The PDK used here is ASAP7 with modified .lib files: the timing, capacitance and power values were changed, while the .lef, .gds and wire RC files are unchanged. All results below are for the modified .lib, and differ from what the original PDK gives.

### src/rtl/alu_pkg.sv
`default_nettype none
// ============================================================================
// Module      : alu_pkg
// Description : Shared types for the ALU sharing arbiter: ALU op encoding,
//               arbiter FSM states, condition-code bit positions and helper.
// Revision    : 1.0 - initial release
// ============================================================================
package alu_pkg;

    typedef enum logic [1:0] {
        ALUK_ADD   = 2'd0,
        ALUK_AND   = 2'd1,
        ALUK_XOR   = 2'd2,
        ALUK_PASSA = 2'd3
    } aluk_t;

    typedef enum logic [1:0] {
        ST_IDLE = 2'd0,
        ST_EXEC = 2'd1,
        ST_RESP = 2'd2
    } state_t;

    localparam int CC_N = 2;
    localparam int CC_Z = 1;
    localparam int CC_P = 0;

    // One-hot {N,Z,P}: zero wins over sign since a zero result has msb clear.
    function automatic logic [2:0] cc_of(input logic i_msb, input logic i_zero);
        logic [2:0] w_cc;
        w_cc = '0;
        if (i_zero)     w_cc[CC_Z] = 1'b1;
        else if (i_msb) w_cc[CC_N] = 1'b1;
        else            w_cc[CC_P] = 1'b1;
        return w_cc;
    endfunction

endpackage
`default_nettype wire

### src/rtl/alu_share_arb_if.sv
`default_nettype none
// ============================================================================
// Module      : alu_share_arb_if
// Description : Requester, ALU and response signals of the ALU sharing
//               arbiter. rsp_cc exists only when ALU_SHARE_CC_EN is defined.
// Revision    : 1.0 - initial release
// ============================================================================
interface alu_share_arb_if #(
    parameter int WIDTH = 16
);
    logic             req0_valid;
    logic             req0_ready;
    logic [WIDTH-1:0] req0_a;
    logic [WIDTH-1:0] req0_b;
    logic [1:0]       req0_aluk;
    logic             req1_valid;
    logic             req1_ready;
    logic [WIDTH-1:0] req1_a;
    logic [WIDTH-1:0] req1_b;
    logic [1:0]       req1_aluk;
    logic [WIDTH-1:0] alu_a;
    logic [WIDTH-1:0] alu_b;
    logic [1:0]       alu_aluk;
    logic [WIDTH-1:0] alu_out;
    logic             rsp0_valid;
    logic             rsp1_valid;
    logic [WIDTH-1:0] rsp_data;
`ifdef ALU_SHARE_CC_EN
    logic [2:0]       rsp_cc;
`endif

    // Requesters plus the ALU beside the arbiter.
    modport master (
`ifdef ALU_SHARE_CC_EN
        input  rsp_cc,
`endif
        output req0_valid, req0_a, req0_b, req0_aluk,
        output req1_valid, req1_a, req1_b, req1_aluk,
        output alu_out,
        input  req0_ready, req1_ready,
        input  alu_a, alu_b, alu_aluk,
        input  rsp0_valid, rsp1_valid, rsp_data
    );

    modport slave (
`ifdef ALU_SHARE_CC_EN
        output rsp_cc,
`endif
        input  req0_valid, req0_a, req0_b, req0_aluk,
        input  req1_valid, req1_a, req1_b, req1_aluk,
        input  alu_out,
        output req0_ready, req1_ready,
        output alu_a, alu_b, alu_aluk,
        output rsp0_valid, rsp1_valid, rsp_data
    );
endinterface
`default_nettype wire

### src/rtl/alu_share_arb_rr_pick2.sv
`default_nettype none
// ============================================================================
// Module      : rr_pick2
// Description : Two-way round-robin pick; on a tie the requester that did
//               not win last time is granted.
// Revision    : 1.0 - initial release
// ============================================================================
module rr_pick2 (
    input  wire logic i_valid0,
    input  wire logic i_valid1,
    input  wire logic i_last,
    output logic      o_grant0,
    output logic      o_grant1
);
    assign o_grant0 = i_valid0 & (~i_valid1 |  i_last);
    assign o_grant1 = i_valid1 & (~i_valid0 | ~i_last);
endmodule
`default_nettype wire

### src/rtl/alu_share_arb.sv
`default_nettype none
// ============================================================================
// Module      : alu_share_arb
// Description : Round-robin arbiter/sequencer for a shared combinational ALU.
//               Optional {N,Z,P} response flags via macro ALU_SHARE_CC_EN.
// Revision    : 1.0 - initial release
// ============================================================================
module alu_share_arb
    import alu_pkg::*;
#(
    parameter int WIDTH = 16
) (
    input  wire logic      clk,
    input  wire logic      rst_n,
    alu_share_arb_if.slave bus
);
    state_t           r_state;
    state_t           w_state_nxt;
    logic             r_last;
    logic             r_grant_id;
    logic [WIDTH-1:0] r_alu_a;
    logic [WIDTH-1:0] r_alu_b;
    aluk_t            r_alu_aluk;
    logic [WIDTH-1:0] r_rsp_data;
    logic             r_rsp0_valid;
    logic             r_rsp1_valid;
    logic             w_g0;
    logic             w_g1;
    logic             w_accept;
    logic             w_hs;

    rr_pick2 u_pick (
        .i_valid0 (bus.req0_valid),
        .i_valid1 (bus.req1_valid),
        .i_last   (r_last),
        .o_grant0 (w_g0),
        .o_grant1 (w_g1)
    );

    always_comb begin
        w_accept    = (r_state != ST_EXEC);
        w_hs        = w_accept & (w_g0 | w_g1);
        w_state_nxt = r_state;
        case (r_state)
            ST_EXEC: w_state_nxt = ST_RESP;
            default: w_state_nxt = w_hs ? ST_EXEC : ST_IDLE;
        endcase
    end

    always_ff @(posedge clk or negedge rst_n) begin
        if (!rst_n) begin
            r_state      <= ST_IDLE;
            r_last       <= 1'b1;
            r_grant_id   <= 1'b0;
            r_alu_a      <= '0;
            r_alu_b      <= '0;
            r_alu_aluk   <= ALUK_ADD;
            r_rsp_data   <= '0;
            r_rsp0_valid <= 1'b0;
            r_rsp1_valid <= 1'b0;
        end else begin
            r_state      <= w_state_nxt;
            r_rsp0_valid <= (r_state == ST_EXEC) & ~r_grant_id;
            r_rsp1_valid <= (r_state == ST_EXEC) &  r_grant_id;
            if (w_hs) begin
                r_alu_a    <= w_g1 ? bus.req1_a : bus.req0_a;
                r_alu_b    <= w_g1 ? bus.req1_b : bus.req0_b;
                r_alu_aluk <= aluk_t'(w_g1 ? bus.req1_aluk : bus.req0_aluk);
                r_grant_id <= w_g1;
                r_last     <= w_g1;
            end
            if (r_state == ST_EXEC) begin
                r_rsp_data <= bus.alu_out;
            end
        end
    end

`ifdef ALU_SHARE_CC_EN
    logic [2:0] r_rsp_cc;

    always_ff @(posedge clk or negedge rst_n) begin
        if (!rst_n) begin
            r_rsp_cc <= 3'b010;
        end else if (r_state == ST_EXEC) begin
            r_rsp_cc <= cc_of(bus.alu_out[WIDTH-1], (bus.alu_out == '0));
        end
    end

    assign bus.rsp_cc = r_rsp_cc;
`endif

    assign bus.req0_ready = w_accept & w_g0;
    assign bus.req1_ready = w_accept & w_g1;
    assign bus.alu_a      = r_alu_a;
    assign bus.alu_b      = r_alu_b;
    assign bus.alu_aluk   = r_alu_aluk;
    assign bus.rsp0_valid = r_rsp0_valid;
    assign bus.rsp1_valid = r_rsp1_valid;
    assign bus.rsp_data   = r_rsp_data;

endmodule
`default_nettype wire

### src/flat_wrapper.sv
// flat-port wrapper written by rule: the top's interface ports become plain ports
module alu_share_arb_flat import alu_pkg::*;
#(
    parameter int WIDTH = 16
)
  (clk, rst_n, bus_req0_valid, bus_req0_a, bus_req0_b, bus_req0_aluk, bus_req1_valid, bus_req1_a, bus_req1_b, bus_req1_aluk, bus_alu_out, bus_req0_ready, bus_req1_ready, bus_alu_a, bus_alu_b, bus_alu_aluk, bus_rsp0_valid, bus_rsp1_valid, bus_rsp_data);
  alu_share_arb_if #(.WIDTH(WIDTH)) bus_i ();
  input  wire logic clk;
  input  wire logic rst_n;
  input wire logic [$bits(bus_i.req0_valid)-1:0] bus_req0_valid;
  input wire logic [$bits(bus_i.req0_a)-1:0] bus_req0_a;
  input wire logic [$bits(bus_i.req0_b)-1:0] bus_req0_b;
  input wire logic [$bits(bus_i.req0_aluk)-1:0] bus_req0_aluk;
  input wire logic [$bits(bus_i.req1_valid)-1:0] bus_req1_valid;
  input wire logic [$bits(bus_i.req1_a)-1:0] bus_req1_a;
  input wire logic [$bits(bus_i.req1_b)-1:0] bus_req1_b;
  input wire logic [$bits(bus_i.req1_aluk)-1:0] bus_req1_aluk;
  input wire logic [$bits(bus_i.alu_out)-1:0] bus_alu_out;
  output wire logic [$bits(bus_i.req0_ready)-1:0] bus_req0_ready;
  output wire logic [$bits(bus_i.req1_ready)-1:0] bus_req1_ready;
  output wire logic [$bits(bus_i.alu_a)-1:0] bus_alu_a;
  output wire logic [$bits(bus_i.alu_b)-1:0] bus_alu_b;
  output wire logic [$bits(bus_i.alu_aluk)-1:0] bus_alu_aluk;
  output wire logic [$bits(bus_i.rsp0_valid)-1:0] bus_rsp0_valid;
  output wire logic [$bits(bus_i.rsp1_valid)-1:0] bus_rsp1_valid;
  output wire logic [$bits(bus_i.rsp_data)-1:0] bus_rsp_data;
  assign bus_i.req0_valid = bus_req0_valid;
  assign bus_i.req0_a = bus_req0_a;
  assign bus_i.req0_b = bus_req0_b;
  assign bus_i.req0_aluk = bus_req0_aluk;
  assign bus_i.req1_valid = bus_req1_valid;
  assign bus_i.req1_a = bus_req1_a;
  assign bus_i.req1_b = bus_req1_b;
  assign bus_i.req1_aluk = bus_req1_aluk;
  assign bus_i.alu_out = bus_alu_out;
  assign bus_req0_ready = bus_i.req0_ready;
  assign bus_req1_ready = bus_i.req1_ready;
  assign bus_alu_a = bus_i.alu_a;
  assign bus_alu_b = bus_i.alu_b;
  assign bus_alu_aluk = bus_i.alu_aluk;
  assign bus_rsp0_valid = bus_i.rsp0_valid;
  assign bus_rsp1_valid = bus_i.rsp1_valid;
  assign bus_rsp_data = bus_i.rsp_data;
  alu_share_arb #(.WIDTH(WIDTH)) u_core (.clk(clk), .rst_n(rst_n), .bus(bus_i));
endmodule
### config.mk
export PLATFORM = asap7
export DESIGN_NAME = alu_share_arb_flat
export DESIGN_NICKNAME = d
export VERILOG_FILES = /design/src/rtl/alu_pkg.sv /design/src/rtl/alu_share_arb_if.sv /design/src/rtl/alu_share_arb_rr_pick2.sv /design/src/rtl/alu_share_arb.sv /design/src/flat_wrapper.sv
export SDC_FILE = /design/constraint.sdc
export NUM_CORES = 1
export LEC_CHECK = 0
export BC_NLDM_LIB_FILES = /design/modified/asap7sc7p5t_AO_RVT_FF_nldm_211120.lib /design/modified/asap7sc7p5t_INVBUF_RVT_FF_nldm_220122.lib /design/modified/asap7sc7p5t_OA_RVT_FF_nldm_211120.lib /design/modified/asap7sc7p5t_SIMPLE_RVT_FF_nldm_211120.lib /design/modified/asap7sc7p5t_SEQ_RVT_FF_nldm_220123.lib
export BUFFER_PORTS_ARGS = -buffer_cell BUFx2_ASAP7_75t_R
export CAP_MARGIN = 30
export CORE_UTILIZATION = 49
export CORNER = BC
export CTS_CLUSTER_DIAMETER = 40
export DETAILED_ROUTE_END_ITERATION = 8
export GPL_ROUTABILITY_DRIVEN = 1
export MAX_ROUTING_LAYER = M5
export PLACE_DENSITY_LB_ADDON = 0.15
export SYNTH_ARGS = -nofsm -noshare
export SYNTH_HDL_FRONTEND = slang
export SYNTH_HIERARCHICAL = 1
export SYNTH_MINIMUM_KEEP_SIZE = 0
export SYNTH_SLANG_ARGS = --single-unit
### constraint.sdc
# times in ps, capacitances in fF
create_clock -name clk -period 210 [get_ports clk]
set_input_delay 42 -clock clk [delete_from_list [all_inputs] [get_ports clk]]
set_output_delay 42 -clock clk [all_outputs]
set_load 5 [all_outputs]
### asap7_excerpts/config.mk
# Excerpt of asap7/config.mk
# A value set with ?= is a default, which the design's own settings replace.
export DONT_USE_CELLS          = *x1p*_ASAP7* *xp*_ASAP7*
export DONT_USE_CELLS          += SDF* ICG*
export MIN_ROUTING_LAYER       ?= M2
export MIN_CLK_ROUTING_LAYER   ?= M4
export MAX_ROUTING_LAYER       ?= M7
### asap7_excerpts/tech.lef
# Excerpt of asap7/lef/asap7_tech_1x_201209.lef
LAYER M2
  TYPE ROUTING ;
  DIRECTION HORIZONTAL ;
  WIDTH 0.018 ;
  PITCH 0.045 0.036 ;
END M2
LAYER M3
  TYPE ROUTING ;
  DIRECTION VERTICAL ;
  PITCH 0.036 ;
  WIDTH 0.018 ;
END M3
LAYER M4
  TYPE ROUTING ;
  DIRECTION HORIZONTAL ;
  PITCH 0.048 ;
  WIDTH 0.024 ;
END M4
LAYER M5
  TYPE ROUTING ;
  DIRECTION VERTICAL ;
  PITCH 0.048 ;
  WIDTH 0.024 ;
END M5
LAYER M6
  TYPE ROUTING ;
  DIRECTION HORIZONTAL ;
  PITCH 0.064 ;
  WIDTH 0.032 ;
END M6
LAYER M7
  TYPE ROUTING ;
  DIRECTION VERTICAL ;
  PITCH 0.064 ;
  WIDTH 0.032 ;
  TYPE ROUTING ;
  DIRECTION VERTICAL ;
END M7
# Excerpt of asap7/lef/asap7sc7p5t_28_R_1x_220121a.lef
SITE asap7sc7p5t
  CLASS CORE ;
  SIZE 0.054 BY 0.270 ;
END asap7sc7p5t
### asap7_excerpts/setRC.tcl
# Excerpt of asap7/setRC.tcl
# Resistance in kohm and capacitance in fF, per um of wire. Final timing uses extracted values instead.
set_layer_rc -layer M2 -resistance 4.62311E-02 -capacitance 1.84542E-01
set_layer_rc -layer M3 -resistance 3.63251E-02 -capacitance 1.53955E-01
set_layer_rc -layer M4 -resistance 2.03083E-02 -capacitance 1.89434E-01
set_layer_rc -layer M5 -resistance 1.93005E-02 -capacitance 1.71593E-01
set_layer_rc -layer M6 -resistance 1.18619E-02 -capacitance 1.76146E-01
set_layer_rc -layer M7 -resistance 1.25311E-02 -capacitance 1.47030E-01
set_wire_rc -signal -resistance 3.23151E-02 -capacitance 1.73323E-01
set_wire_rc -clock -resistance 5.13971E-02 -capacitance 1.44549E-01
### asap7_excerpts/modified/cells.lib
/* modified .lib: these are not the original PDK's values */
/* Excerpt of the modified library that the flow read. It holds, for a selection of cell families,
   the type with the most total area after synthesis of run 1. Some cells of the worst setup path
   after synthesis of run 1 are included. Some of that path's arcs have their delay table, with only
   the index points near the path's slews and loads. Where several tables fit an arc's edges, the
   slowest sets its delay; tables that set no delay on this path are left out. Further tables are
   examples, with their first few index points only. All files have the units and conditions of the
   first. Everything else is left out. */
/* /design/modified/asap7sc7p5t_AO_RVT_FF_nldm_211120.lib (modified) */
library (asap7sc7p5t_AO_RVT_FF_nldm_211120) {
  delay_model : table_lookup;
  capacitive_load_unit (1,ff);
  leakage_power_unit : "1pW";
  time_unit : "1ps";
  voltage_unit : "1V";
  input_threshold_pct_fall : 50;
  input_threshold_pct_rise : 50;
  nom_voltage : 0.77;
  output_threshold_pct_fall : 50;
  output_threshold_pct_rise : 50;
  slew_lower_threshold_pct_fall : 10;
  slew_lower_threshold_pct_rise : 10;
  slew_upper_threshold_pct_fall : 90;
  slew_upper_threshold_pct_rise : 90;
  lu_table_template (delay_template_7x7_x1) {
    variable_1 : input_net_transition;
    variable_2 : total_output_net_capacitance;
  }
  power_lut_template (power_template_7x7_x1) {
    variable_1 : input_transition_time;
    variable_2 : total_output_net_capacitance;
  }
  cell (AO21x1_ASAP7_75t_R) {
    area : 0.08748;
    leakage_power () {
      value : 148.447;
    }
    pin (Y) {
      direction : output;
      function : "(A1 * A2) + (B)";
      internal_power () {
        related_pin : "B";
        when : "(!A1 * !A2)";
        rise_power (power_template_7x7_x1) {
          index_1 ("5, 10, 20");
          index_2 ("0.72, 1.44");
          values ( \
            "0.0921766, 0.096513", \
            "0.0877507, 0.091319", \
            "0.0851592, 0.0883937" \
          );
        }
      }
    }
    pin (A1) {
      direction : input;
      capacitance : 0.551807;
    }
    pin (A2) {
      direction : input;
      capacitance : 0.564414;
    }
    pin (B) {
      direction : input;
      capacitance : 0.564672;
    }
  }
  cell (AOI21x1_ASAP7_75t_R) {
    area : 0.11664;
    pin (Y) {
      direction : output;
      function : "(!A1 * !B) + (!A2 * !B)";
      timing () {
        related_pin : "B";
        timing_sense : negative_unate;
        timing_type : combinational;
        when : "(A1 * !A2)";
        cell_rise (delay_template_7x7_x1) {
          index_1 ("5, 10");
          index_2 ("0.72, 1.44, 2.88");
          values ( \
            "8.10445, 10.1332, 14.155", \
            "9.67771, 11.73, 15.7278" \
          );
        }
      }
    }
    pin (A1) {
      direction : input;
      capacitance : 1.10341;
    }
    pin (A2) {
      direction : input;
      capacitance : 0.969895;
    }
    pin (B) {
      direction : input;
      capacitance : 1.10504;
    }
  }
}
/* /design/modified/asap7sc7p5t_INVBUF_RVT_FF_nldm_220122.lib (modified) */
library (asap7sc7p5t_INVBUF_RVT_FF_nldm_211120) {
  lu_table_template (delay_template_7x7_x1) {
    variable_1 : input_net_transition;
    variable_2 : total_output_net_capacitance;
  }
  cell (BUFx4f_ASAP7_75t_R) {
    area : 0.11664;
    pin (Y) {
      direction : output;
      function : "A";
      timing () {
        related_pin : "A";
        timing_sense : positive_unate;
        timing_type : combinational;
        cell_fall (delay_template_7x7_x1) {
          index_1 ("5, 10, 20");
          index_2 ("2.88, 5.76");
          values ( \
            "15.5111, 18.1575", \
            "17.5514, 20.2043", \
            "21.2546, 23.8544" \
          );
        }
      }
    }
    pin (A) {
      direction : input;
      capacitance : 0.893759;
    }
  }
  cell (BUFx6f_ASAP7_75t_R) {
    area : 0.1458;
    leakage_power () {
      value : 258.321;
    }
    pin (Y) {
      direction : output;
      function : "A";
      timing () {
        related_pin : "A";
        timing_sense : positive_unate;
        timing_type : combinational;
        cell_rise (delay_template_7x7_x1) {
          index_1 ("10, 20");
          index_2 ("5.76, 11.52, 23.04");
          values ( \
            "17.4788, 21.0023, 27.5279", \
            "20.5701, 24.1089, 30.674" \
          );
        }
      }
    }
    pin (A) {
      direction : input;
      capacitance : 1.09319;
    }
  }
  cell (INVx1_ASAP7_75t_R) {
    area : 0.04374;
    leakage_power () {
      value : 46.315;
    }
    pin (Y) {
      direction : output;
      function : "!A";
    }
    pin (A) {
      direction : input;
      capacitance : 0.567484;
    }
  }
  cell (INVx2_ASAP7_75t_R) {
    area : 0.05832;
    pin (Y) {
      direction : output;
      function : "!A";
      timing () {
        related_pin : "A";
        timing_sense : negative_unate;
        timing_type : combinational;
        cell_fall (delay_template_7x7_x1) {
          index_1 ("5, 10");
          index_2 ("1.44, 2.88");
          values ( \
            "4.519, 6.26646", \
            "5.64479, 7.77726" \
          );
        }
      }
    }
    pin (A) {
      direction : input;
      capacitance : 1.09597;
    }
  }
  cell (INVx3_ASAP7_75t_R) {
    area : 0.0729;
    pin (Y) {
      direction : output;
      function : "!A";
      timing () {
        related_pin : "A";
        timing_sense : negative_unate;
        timing_type : combinational;
        cell_fall (delay_template_7x7_x1) {
          index_1 ("5, 10, 20");
          index_2 ("1.44, 2.88, 5.76");
          values ( \
            "3.98541, 5.20895, 7.48706", \
            "4.93202, 6.53829, 9.08893", \
            "6.11928, 8.3194, 11.6851" \
          );
        }
      }
    }
    pin (A) {
      direction : input;
      capacitance : 1.62634;
    }
  }
}
/* /design/modified/asap7sc7p5t_OA_RVT_FF_nldm_211120.lib (modified) */
library (asap7sc7p5t_OA_RVT_FF_nldm_211120) {
  lu_table_template (delay_template_7x7_x1) {
    variable_1 : input_net_transition;
    variable_2 : total_output_net_capacitance;
  }
  power_lut_template (power_template_7x7_x1) {
    variable_1 : input_transition_time;
    variable_2 : total_output_net_capacitance;
  }
  cell (OA21x2_ASAP7_75t_R) {
    area : 0.10206;
    leakage_power () {
      value : 197.716;
    }
    pin (Y) {
      direction : output;
      function : "(A1 * B) + (A2 * B)";
      timing () {
        related_pin : "A1";
        timing_sense : positive_unate;
        timing_type : combinational;
        cell_rise (delay_template_7x7_x1) {
          index_1 ("5, 10, 20");
          index_2 ("1.44, 2.88");
          values ( \
            "10.4149, 12.1", \
            "11.388, 13.0735", \
            "13.2539, 14.922" \
          );
        }
      }
      internal_power () {
        related_pin : "B";
        when : "(!A1 * A2)";
        rise_power (power_template_7x7_x1) {
          index_1 ("5, 10, 20");
          index_2 ("1.44, 2.88, 5.76");
          values ( \
            "0.283008, 0.296105, 0.3107", \
            "0.275318, 0.287546, 0.302916", \
            "0.269119, 0.277869, 0.283259" \
          );
        }
      }
    }
    pin (A1) {
      direction : input;
      capacitance : 0.667826;
    }
    pin (A2) {
      direction : input;
      capacitance : 0.700369;
    }
    pin (B) {
      direction : input;
      capacitance : 0.687227;
    }
  }
}
/* /design/modified/asap7sc7p5t_SIMPLE_RVT_FF_nldm_211120.lib (modified) */
library (asap7sc7p5t_SIMPLE_RVT_FF_nldm_250407) {
  lu_table_template (delay_template_7x7) {
    variable_1 : input_net_transition;
    variable_2 : total_output_net_capacitance;
  }
  cell (AND2x2_ASAP7_75t_R) {
    area : 0.08748;
    cell_leakage_power : 87.7339;
    leakage_power () {
      value : 87.7339;
    }
    pin (Y) {
      direction : output;
      function : "(A * B)";
      timing () {
        related_pin : "A";
        timing_sense : positive_unate;
        timing_type : combinational;
        cell_rise (delay_template_7x7) {
          index_1 ("5, 10");
          index_2 ("1.44, 2.88");
          values ( \
            "15.8326, 18.5436", \
            "16.8894, 19.5978" \
          );
        }
      }
    }
    pin (A) {
      direction : input;
      capacitance : 0.695598;
    }
    pin (B) {
      direction : input;
      capacitance : 0.709724;
    }
  }
  cell (NAND2x1_ASAP7_75t_R) {
    area : 0.08748;
    cell_leakage_power : 71.5623;
    leakage_power () {
      value : 71.5623;
    }
    pin (Y) {
      direction : output;
      function : "(!A) + (!B)";
      timing () {
        related_pin : "A";
        timing_sense : negative_unate;
        timing_type : combinational;
        cell_rise (delay_template_7x7) {
          index_1 ("5, 10, 20");
          index_2 ("0.72, 1.44");
          values ( \
            "7.44474, 9.36691", \
            "9.01822, 10.9519", \
            "11.8025, 14.1033" \
          );
        }
      }
    }
    pin (A) {
      direction : input;
      capacitance : 0.884764;
    }
    pin (B) {
      direction : input;
      capacitance : 0.886051;
    }
  }
  cell (NOR2x1_ASAP7_75t_R) {
    area : 0.08748;
    cell_leakage_power : 71.103;
    leakage_power () {
      value : 71.103;
    }
    pin (Y) {
      direction : output;
      function : "(!A * !B)";
      timing () {
        related_pin : "A";
        timing_sense : negative_unate;
        timing_type : combinational;
        cell_rise (delay_template_7x7) {
          index_1 ("5, 10");
          index_2 ("0.72, 1.44");
          values ( \
            "5.97205, 7.63477", \
            "7.04476, 8.76055" \
          );
        }
      }
    }
    pin (A) {
      direction : input;
      capacitance : 1.01318;
    }
    pin (B) {
      direction : input;
      capacitance : 1.0269;
    }
  }
  cell (OR2x2_ASAP7_75t_R) {
    area : 0.08748;
    cell_leakage_power : 108.935;
    leakage_power () {
      value : 108.935;
    }
    pin (Y) {
      direction : output;
      function : "(A) + (B)";
      timing () {
        related_pin : "A";
        timing_sense : positive_unate;
        timing_type : combinational;
        cell_rise (delay_template_7x7) {
          index_1 ("5, 10, 20");
          index_2 ("1.44, 2.88");
          values ( \
            "16.9976, 19.8004", \
            "18.8548, 21.6504", \
            "22.3552, 25.1507" \
          );
        }
      }
    }
    pin (A) {
      direction : input;
      capacitance : 0.551154;
    }
    pin (B) {
      direction : input;
      capacitance : 0.54916;
    }
  }
  cell (TIEHIx1_ASAP7_75t_R) {
    area : 0.04374;
    cell_leakage_power : 0.847549;
    leakage_power () {
      value : 0.847549;
    }
    pin (H) {
      direction : output;
      function : "1";
    }
  }
}
/* /design/modified/asap7sc7p5t_SEQ_RVT_FF_nldm_220123.lib (modified) */
library (asap7sc7p5t_SEQ_RVT_FF_nldm_220123) {
  lu_table_template (delay_template_7x7) {
    variable_1 : input_net_transition;
    variable_2 : total_output_net_capacitance;
  }
  power_lut_template (passive_power_template_7x1) {
    variable_1 : input_transition_time;
  }
  cell (DFFASRHQNx1_ASAP7_75t_R) {
    area : 0.37908;
    leakage_power () {
      value : 211.645;
    }
    pin (QN) {
      direction : output;
      function : "IQN";
      timing () {
        related_pin : "CLK";
        timing_sense : non_unate;
        timing_type : rising_edge;
        cell_rise (delay_template_7x7) {
          index_1 ("5, 10");
          index_2 ("0.72, 1.44, 2.88");
          values ( \
            "23.2747, 25.4998, 29.1724", \
            "24.2292, 26.4606, 30.135" \
          );
        }
      }
    }
    pin (CLK) {
      direction : input;
      capacitance : 0.508184;
      internal_power () {
        when : "(!D * !RESETN * !SETN * !QN)";
        rise_power (passive_power_template_7x1) {
          index_1 ("5, 10, 20");
          values ( \
            "0.284325, 0.280211, 0.276226" \
          );
        }
      }
    }
    pin (D) {
      direction : input;
      capacitance : 0.629663;
    }
    pin (RESETN) {
      direction : input;
      capacitance : 0.810938;
    }
    pin (SETN) {
      direction : input;
      capacitance : 1.1761;
    }
    ff (IQN,IQNN) {
      clear : "!SETN";
      clocked_on : "CLK";
      next_state : "!D";
      preset : "!RESETN";
    }
  }
}
# results with the modified .lib
# Cells and area after synthesis of run 1, for the excerpt's cell types
# synth_cell_usage
cell	n	total_area_um2
DFFASRHQNx1	56	21.228
AO21x1	50	4.374
OA21x2	36	3.674
AND2x2	35	3.062
OR2x2	34	2.974
INVx1	55	2.406
BUFx6f	5	0.729
BUFx4f	2	0.233
INVx2	4	0.233
AOI21x1	1	0.117
NAND2x1	1	0.087
NOR2x1	1	0.087
INVx3	1	0.073
TIEHIx1	1	0.044
types not in the excerpt (7)	30	2.726
all cells	312	42.049

# Cell delays on the worst setup path before layout of run 1
# No wires, ideal clock.
# synth_path_start
path_kind	input-to-output
port_arrival_ps	42.0
# synth_arcs
cell	arc	edges	in_slew_ps	fanout	load_fF	arc_delay_ps	t_out_ps
INVx2	A->Y	rise->fall	0.0	2	1.80	3.7	45.7
AOI21x1	B->Y	fall->rise	4.6	1	1.09	9.0	54.8
BUFx6f	A->Y	rise->rise	12.6	9	8.89	20.2	75.0
INVx3	A->Y	rise->fall	14.9	8	5.10	9.7	84.6
BUFx4f	A->Y	fall->fall	12.0	10	5.46	20.7	105.3
AO21x1	B->Y	fall->fall	12.3	3	3.55	25.9	131.2
INVx1	A->Y	fall->rise	22.1	1	5.00	22.6	153.8
# synth_capture
arrival_time_ps	153.8
required_ps	168.0
path_slack_ps	14.2

# results with the modified .lib
==> out/qor.txt, run 1 <==
Post-CTS Hold Buffers - 0
Final period util - 96.1%
DRC errors left - 0
Final Hold Viols - 0
reg2reg setup slack - 32 ps
Synth Warn # - 34
share of layout cells above drive strength 1 - 53.4%
CTS tree - done
Routed Wire Length - 888 microns
RSZ-0062 raised after global routing - false
CP Data Required Time - 168 ps
most common cell after layout, fill and taps aside - BUFx2
clock latency at the later pin of the worst-skew pair - 50 ps
Clock Tree Buf Depth - 2
R2R Path End - u_core/bus.alu_b[13]
R2R depth - 8
Core Area - 84.8 sq um
Max Freq - 4960 MHz
TritonCTS Buffers - 5
initial core utilization - 49.6%
GR Util All Layers - 11.5%
H-tree levels - 2
post-synthesis sequential area ratio - 50.5%
I/O pins - 142
WP data arrival - 160 ps
Worst Tran Pin Value - 67.6 ps
fin cells - 583
Port Buffers - 141
nets@finish - 602
Post-Syn Area per Cell - 0.135 sq um
DIE WIDTH - 11.3 microns
largest net degree at the start of global routing - 35
Fillers - 531
Synth Instances - 312
Final Util - 67.6%
final setup TNS - 0 ps
vias - 3270
TritonCTS Sinks - 56
critical path type - reg -> out
Reg2Reg Launch Point - u_core/r_last
Max VDD drop - 0.00932 V
CP startpoint - u_core/r_state[0]
Inst Count DP - 573
total leakage power - 33.7 nW
Mapped Area - 42.0 sq um
Avg WL per Cell - 1.52 microns
die height - 11.3 microns
maxcap violations - 0
Cell Pwr Density - 38200 nW/um^2
GRT overflow - 0
crit path launch type - flip-flop
clock skew - 4.77 ps
Layout area overhead - 36.3%
crit path max fanout - 11
Detail Route Antenna Nets - 0
final setup fails - 0
Placer Congestion - 0.578
endpoint class of the critical path - output pin
status - finished, final reports clean
Initial DRT Pass Iterations - 4
global-route wire length before repair - 1440 microns
clock-pin slew on the worst setup and hold paths - 41 ps
hpwl dp - 726 microns
vias per cell - 5.61
worst min path class - in -> async
Slew Limit Headroom - 78.9%
Starting DRT DRC Count - 39
Tmin final - 202 ps
final max-slew violation count - 0
vias in the first global route - 3319
FP Rows - 34
clk root buf - BUFx2
die footprint - 127 sq um
most frequent cells in the layout - 144 x BUFx2, 56 x DFFASRHQNx1, 56 x TIEHIx1, 55 x INVx1, 50 x AO21x1
number of synthesized register bits - 56
library cells used by synthesis - 21
# diodes - 0
[cell usage after synthesis]
cell type	number	area share [%]
INVx1	55	5.7
BUFx6f	5	1.7
NAND2x1	1	0.21
AND2x2	35	7.3
BUFx4f	2	0.55
OAI21x1	2	0.55
AO21x1	50	10
OA21x2	36	8.7
AND3x1	16	3.3
AOI21x1	1	0.28
BUFx3	6	1.2
TIEHIx1	1	0.10
OR2x2	34	7.1
INVx2	4	0.55
BUFx5	1	0.28
OAI22x1	1	0.35
INVx3	1	0.17
NOR2x1	1	0.21
DFFASRHQNx1	56	50
BUFx2	3	0.52
OR3x1	1	0.21
[cells by family (layout without fill, tap and decap cells)]
| kind of cell | count (synthesis) | count (layout) | share of synthesized area [%] |
|---|---|---|---|
| compound gates | 90 | 90 | 20.3 |
| flops | 56 | 56 | 50.5 |
| buf+inv | 77 | 225 | 10.8 |
| simple gates | 88 | 88 | 18.3 |
| other cells | 1 | 56 | 0.104 |
[per-stage QoR]
| step | instance area (sq um) | hold slack (ps) | worst slack [ps] | power [W] |
|---|---|---|---|---|
| after floorplan | 44.5 | 22.9 | 14.2 | 0.00177 |
| after global placement | 56.4 | 24.3 | 21.8 | 0.00203 |
| after detailed placement | 56.4 | 23.7 | 20.9 | 0.00204 |
| after CTS | 57.2 | 5.56 | 1.93 | 0.00220 |
| after global routing | 57.3 | 4.02 | 1.42 | 0.00227 |
| final | 57.3 | 4.83 | 8.26 | 0.00219 |
[worst max-delay path by stage]
stage,endpoint,slack (ps),cells past startpoint
2_1_floorplan,bus_req1_ready,14,7
3_5_place_dp,u_core/bus.alu_b[13],21,8
5_1_grt,bus_req0_ready,1,4
6_report,bus_req0_ready,8,4
4_1_cts,bus_req0_ready,2,4
3_3_place_gp,u_core/bus.alu_b[13],22,8
[state kept, by name (all words and copies together), names as in the netlist]
register / flops
u_core/bus.alu_a: 16
u_core/bus.alu_b: 16
u_core/bus.rsp_data: 16
u_core/bus.alu_aluk: 2
u_core/r_state: 2
u_core/bus.rsp0_valid: 1
u_core/bus.rsp1_valid: 1
u_core/r_grant_id: 1
u_core/r_last: 1
[what timing repair did]
| item | CTS | global route |
|---|---|---|
| pin swaps | 1 | 0 |
| setup buffers | 1 | 1 |
| endpoints found under the hold margin | 0 | 0 |
| resized for setup | 1 | 3 |
| cloned | 0 | 0 |
| endpoints found under the setup margin | 2 | 2 |
[power breakdown]
| part | internal (W) | switching [W] |
|---|---|---|
| combinational | 0.000551 | 0.000800 |
| sequential | 0.000607 | 0.0000668 |
| clock | 0.0000475 | 0.000117 |
| total | 0.00121 | 0.000984 |
[area by class of cell]
type	count	area (sq um)	area share, %
clock buffers	8	0.714	1.25
well taps	68	1.98	3.46
tie cells	56	2.45	4.27
inverters	60	2.74	4.78
repair buffers	157	11.9	20.8
flip-flops and latches	56	21.2	37.0
multi-input cells	178	16.2	28.3
[worst max-delay path: stages, from the launching register on]
cell and delay, ps:
DFFASRHQNx1 37, INVx4 13, NAND2x1 14, AND2x2 22, BUFx3 22
[layer usage]
metal	track usage (%)	part of all wire, %	up-vias	wire [microns]
M4	3.78	10	79	91
M3	17.7	47	205	421
M2	17.5	35	1673	309
M7	-	0	-	0
M6	-	0	0	0
M5	4.32	7.3	0	65
M1	-	-	1313	-
(Power assumes the default switching activity.)
==> inputs of run 2 (changes only) <==
Settings changed: CORE_UTILIZATION 49 to 53.
Clock period 210 ps to 250 ps, I/O delays scaled along.
# results with the modified .lib
==> out/qor.txt, run 2 (synthesis results as in run 1) <==
status - finished, final reports clean
CP startpoint - u_core/r_state[0]
switching part of the total - 45.5% (+0.55 points)
largest net degree at the start of global routing - 35 (unchanged)
reg2reg setup slack - 53 ps (+21 ps)
GR Util All Layers - 11.7% (+0.27 points)
Core Area - 76.5 sq um (-9.7%)
Power Total - 0.00182 W (-17%)
clock-pin slew on the worst setup and hold paths - 44 ps (+4 ps)
Detail Route Antenna Nets - 0 (unchanged)
M3 routed WL - 372 microns (-12%)
vias per cell - 5.64 (+0.51%)
CP endpoint - bus_req0_ready
Port Buffers - 141 (unchanged)
Max stage delay on crit path - 35 ps (-2 ps)
final setup TNS - 0 ps (unchanged)
Worst Tran Pin Value - 93.6 ps (+26.0 ps)
Initial DRT Pass Iterations - 4 (unchanged)
vias in the first global route - 3186 (-4.0%)
Starting DRT DRC Count - 84 (+120%)
R2R depth - 7 (-1)
GRT overflow - 0 (unchanged)
nets@finish - 594 (-1.3%)
DIE WIDTH - 10.9 microns (-3.2%)
global-route wire length before repair - 1420 microns (-1.3%)
die height - 10.9 microns (-3.2%)
Setup Fix Bufs, Post-CTS - 0 (-1)
Post-Place Worst Slack - 37.3 ps (+16.4 ps)
Routed Wire Length - 858 microns (-3.4%)
clock skew - 5.69 ps (+0.921 ps)
Final period util - 92.6%
vias - 3219 (-1.6%)
Cell Pwr Density - 32200 nW/um^2 (-16%)
endpoint class of the critical path - output pin
Flop pwr share - 31.7% (+0.9 points)
most frequent cells in the layout - 146 x BUFx2, 56 x DFFASRHQNx1, 56 x TIEHIx1, 55 x INVx1, 50 x AO21x1
total leakage power - 33.0 nW (-2.2%)
Clock power frac - 7.8% (+0.3 points)
final setup fails - 0 (unchanged)
final max-slew violation count - 0 (unchanged)
setup ws final - 18.4 ps (+10.2 ps)
H-tree levels - 2 (unchanged)
# diodes - 0 (unchanged)
WP data arrival - 182 ps (+22 ps)
Reg2Reg Launch Point - u_core/r_last
die footprint - 119 sq um (-6.2%)
TritonCTS Sinks - 56 (unchanged)
tightest hold margin - 9.52 ps (+4.70 ps)
Avg WL per Cell - 1.50 microns (-1.3%)
critical path type - reg -> out
hpwl dp - 699 microns (-3.8%)
R2R Path End - u_core/bus.alu_b[8]
Max Freq - 4320 MHz
clk root buf - BUFx2
CTS tree - done
Clock Tree Buf Depth - 2 (unchanged)
maxcap violations - 0 (unchanged)
Max VDD drop - 0.00741 V (-20%)
I/O pins - 142 (unchanged)
Final Hold Viols - 0 (unchanged)
Tmin final - 232 ps
NetSw - 0.000827 W (-16%)
CP Data Required Time - 200 ps (+32 ps)
Final Util - 73.8% (+6.2 points)
crit path max fanout - 18 (+7)
internal power - 0.000991 W (-18%)
combinational share of power - 60.5% (-1.2 points)
most common cell after layout, fill and taps aside - BUFx2
slowest CP cell - DFFASRHQNx1
sequence of cells on the critical path - INVx2 -> NAND2x1 -> AND2x2 -> BUFx2
crit path launch type - flip-flop
worst min path class - in -> async
M2 WL - 312 microns (+0.97%)
FP Rows - 32 (-5.9%)
RSZ-0062 raised after global routing - false
TritonCTS Buffers - 5 (unchanged)
share of layout cells above drive strength 1 - 52.7% (-0.74 points)
CTS resizes - 0 (-1)
initial core utilization - 55.0% (+5.3 points)
Slew Limit Headroom - 70.7% (-8.1 points)
M4 wire len - 96 microns (+5.5%)
Post-CTS Hold Buffers - 0 (unchanged)
clock latency at the later pin of the worst-skew pair - 51 ps (about the same)
Placer Congestion - 0.571 (-1.1%)
DRC errors left - 0 (unchanged)
Layout area overhead - 34.4%
-- run 2: cell types whose count changed in the layout (fill, tap and decap cells not counted), sizes merged --
cell,delta
CKINVDC,+1
INV,+1
BUF,-10
-- run 2: power groups by stage --
stage          Combinational, W  Clock (W)  Sequential, W
2_1_floorplan          0.000919          0       0.000564
3_3_place_gp            0.00110          0       0.000585
3_5_place_dp            0.00111          0       0.000588
4_1_cts                 0.00111   0.000144       0.000579
5_1_grt                 0.00115   0.000151       0.000586
6_report                0.00110   0.000141       0.000577
-- run 2: stage by stage --
step	cell area (sq um)	cells
6_report	56.5	571
5_1_grt	56.5	571
4_1_cts	56.5	571
3_5_place_dp	55.6	563
3_3_place_gp	55.6	563
2_1_floorplan	44.5	367
-- run 2: cell type report --
| cell class | instances | area [sq um] |
|---|---|---|
| sequential | 56 | 21.2 |
| fill | 439 | 20.0 |
| multi-input combinational | 178 | 16.2 |
| timing repair buffer | 149 | 11.1 |
| inverter | 60 | 2.71 |
| tie | 56 | 2.45 |
| tap | 64 | 1.87 |
| clock buffer | 6 | 0.510 |
| clock inverter | 2 | 0.394 |
-- run 2: worst min-delay path by stage --
| stage | cells past startpoint | startpoint | slack (ps) | endpoint |
|---|---|---|---|---|
| after floorplan | 1 | u_core/r_last | 23 | u_core/r_last |
| after global placement | 1 | u_core/r_last | 24 | u_core/r_last |
| after detailed placement | 1 | u_core/r_last | 24 | u_core/r_last |
| after CTS | 1 | rst_n | 9 | u_core/bus.alu_a[3] |
| after global routing | 1 | rst_n | 8 | u_core/bus.alu_a[3] |
| final | 1 | rst_n | 10 | u_core/bus.alu_a[9] |
-- run 2: layer usage --
layer / global-route usage [%] / part of all wire [%]
M2: 19.6 / 36
M3: 16.4 / 43
M4: 3.81 / 11
M5: 5.00 / 8.9
M6: - / 0
M7: - / 0
-- run 2: critical path, delay by kind of cell, from the launching register on --
family | cells | cell delay (ps)
and+or+nand+nor | 2 | 43
buffers and inverters | 2 | 50
DFF | 1 | 35
==> inputs of run 3 (changes only) <==
Settings changed: ABC_AREA from default to 1, CORE_UTILIZATION 53 to 56.
# results with the modified .lib
==> out/qor.txt, run 3 <==
status - finished, final reports clean
DRC errors left - 0 (unchanged)
Post-synth top flop - DFFASRHQNx1
Final period util - 89.1% (-3.6 points)
final max-slew violation count - 0 (unchanged)
share of layout cells above drive strength 1 - 28.2% (-24 points)
die footprint - 133 sq um (+12%)
number of synthesized register bits - 56 (unchanged)
Clock Tree Buf Depth - 2 (unchanged)
TritonCTS Buffers - 5 (unchanged)
library cells used by synthesis - 17 (-19%)
I/O pins - 142 (unchanged)
tightest hold margin - 8.87 ps (-0.658 ps)
CTS tree - done
crit path launch type - flip-flop
Placer Congestion - 0.582 (+1.9%)
Port Buffers - 141 (unchanged)
M2 usage - 18.8% (-0.74 points)
critical path type - reg -> out
clock-pin slew on the worst setup and hold paths - 50 ps (+6 ps)
Cell Pwr Density - 29100 nW/um^2 (-9.5%)
Max Freq - 4490 MHz (+4.0%)
TritonCTS Sinks - 56 (unchanged)
Post-CTS Hold Buffers - 0 (unchanged)
Fillers - 486 (+11%)
Synth Warn # - 34 (unchanged)
Slew Limit Headroom - 66.9% (-3.9 points)
Tmin final - 223 ps (-8.88 ps)
WP data arrival - 173 ps (-9 ps)
Post-Syn Area per Cell - 0.121 sq um (-11%)
RSZ-0062 raised after global routing - false
most common cell after layout, fill and taps aside - BUFx2
CP Data Required Time - 200 ps (about the same)
global-route wire length before repair - 1650 microns (+17%)
nets@finish - 711 (+20%)
final setup fails - 0 (unchanged)
Detail Route Antenna Nets - 0 (unchanged)
cell taking the most area after synthesis - DFFASRHQNx1
clock latency at the later pin of the worst-skew pair - 55 ps (+3 ps)
# diodes - 0 (unchanged)
most used routing layer in global routing - M3
reg2reg setup slack - 61 ps (+7 ps)
M4 usage - 3.38% (-0.43 points)
Final Hold Viols - 0 (unchanged)
hpwl dp - 806 microns (+15%)
Synth Instances - 423 (+36%)
die height - 11.5 microns (+5.8%)
Max VDD drop - 0.00883 V (+19%)
vias - 3830 (+19%)
DIE WIDTH - 11.5 microns (+5.8%)
Starting DRT DRC Count - 26 (-69%)
Initial DRT Pass Iterations - 2 (-2)
worst min path class - in -> reg
vias per cell - 5.52 (-2.1%)
GR Util All Layers - 12.1% (+0.37 points)
most frequent cells in the layout - 146 x BUFx2, 126 x INVx1, 104 x NOR2x1, 87 x OAI21x1
top cells by area, synth - DFFASRHQNx1 42%, OAI21x1 20%, NOR2x1 18%
largest net degree at the start of global routing - 33 (-5.7%)
endpoint class of the critical path - output pin
FP Rows - 35 (+9.4%)
total leakage power - 36.7 nW (+11%)
clock skew - 5.69 ps (+0.00540 ps)
Avg WL per Cell - 1.44 microns (-4.0%)
clk root buf - BUFx2
Synth top area share - 41.6% (-8.9 points)
FFs w/ async S/R, synth - 100% (unchanged)
crit path max fanout - 8 (-10)
top post-synthesis cells by count - 126 x INVx1, 104 x NOR2x1, 87 x OAI21x1, 56 x DFFASRHQNx1, 19 x NAND2x1
initial core utilization - 56.8% (+1.8 points)
H-tree levels - 2 (unchanged)
vias in the first global route - 3931 (+23%)
Worst Tran Pin Value - 106 ps (+12.3 ps)
post-synthesis sequential area ratio - 41.6% (-8.9 points)
grt M3 use - 19.4% (+3.0 points)
maxcap violations - 0 (unchanged)
final setup TNS - 0 ps (unchanged)
most frequent cell after synthesis - INVx1
GRT overflow - 0 (unchanged)
Core Area - 89.8 sq um (+17%)
Routed Wire Length - 1000 microns (+17%)
Layout area overhead - 29.7%
Mapped Area - 51.0 sq um (+21%)
==> run 3: critical path, cell delays in order, from the launching register on <==
cell and delay (ps):
DFFASRHQNx1 34, INVx1 13, INVx1 7, OA21x2 17
NAND2x2 14, INVx1 7, BUFx2 24
==> run 3: worst paths after layout <==
check | depth (start not counted) | from | endpoint
setup reg to reg | 8 | u_core/r_last | u_core/bus.alu_a[11]
setup / recovery | 6 | u_core/r_last | bus_req1_ready
max in group asynchronous | 2 | rst_n | u_core/bus.rsp0_valid
min in group asynchronous | 1 | rst_n | u_core/bus.rsp_data[7]
hold reg to reg | 1 | u_core/bus.rsp_data[3] | u_core/bus.rsp_data[3]
hold / removal | 3 | bus_alu_out[5] | u_core/bus.rsp_data[5]
==> run 3: cell type report <==
class | count | area (sq um) | share of cell area, %
Tie cell | 56 | 2.45 | 3.70
Sequential cell | 56 | 21.2 | 32.1
Tap cell | 70 | 2.04 | 3.09
Inverter | 130 | 5.76 | 8.70
Timing Repair Buffer | 159 | 12.1 | 18.4
Multi-Input combinational cell | 215 | 21.6 | 32.6
Clock inverter | 3 | 0.583 | 0.881
Clock buffer | 5 | 0.365 | 0.551
==> run 3: power breakdown <==
| group | internal (W) | switching, W | total, W |
|---|---|---|---|
| Sequential | 0.000485 | 0.0000781 | 0.000563 |
| Combinational | 0.000361 | 0.000846 | 0.00121 |
| Clock | 0.0000340 | 0.000121 | 0.000155 |
| Total | 0.000880 | 0.00105 | 0.00193 |
==> run 3: kinds of logic after synthesis <==
family                 share of synthesized area (%)
AOI/OAI and AO/OA                               20.4
DFF                                             41.6
buffers and inverters                           16.1
other                                         0.0858
and+or+nand+nor                                 21.8
==> run 3: timing repair <==
action	CTS	global route
gates resized for setup	1	0
setup endpoints to repair	1	1
setup buffers	0	7
pin swaps	0	1
==> run 3: per-layer routing <==
metal / vias to the layer above / share of wire (%) / wire length (microns)
M1: 1550 / - / -
M2: 1950 / 35 / 346
M3: 248 / 50 / 496
M4: 82 / 9.0 / 90
M5: 0 / 6.8 / 68
M6: 0 / 0 / 0
M7: - / 0 / 0
==> run 3: metrics by stage <==
step | instance area, sq um | util, % | setup slack, ps | cells | power [W]
floorplan | 53.4 | - | 77.8 | 478 | 0.00157
global placement | 64.5 | 71.9 | 37.0 | 679 | 0.00176
detailed placement | 64.5 | 71.9 | 37.5 | 679 | 0.00178
CTS | 65.6 | 73.0 | 5.94 | 687 | 0.00193
global route | 66.2 | 73.7 | 20.5 | 694 | 0.00200
finish | 66.2 | 73.7 | 27.3 | 694 | 0.00193
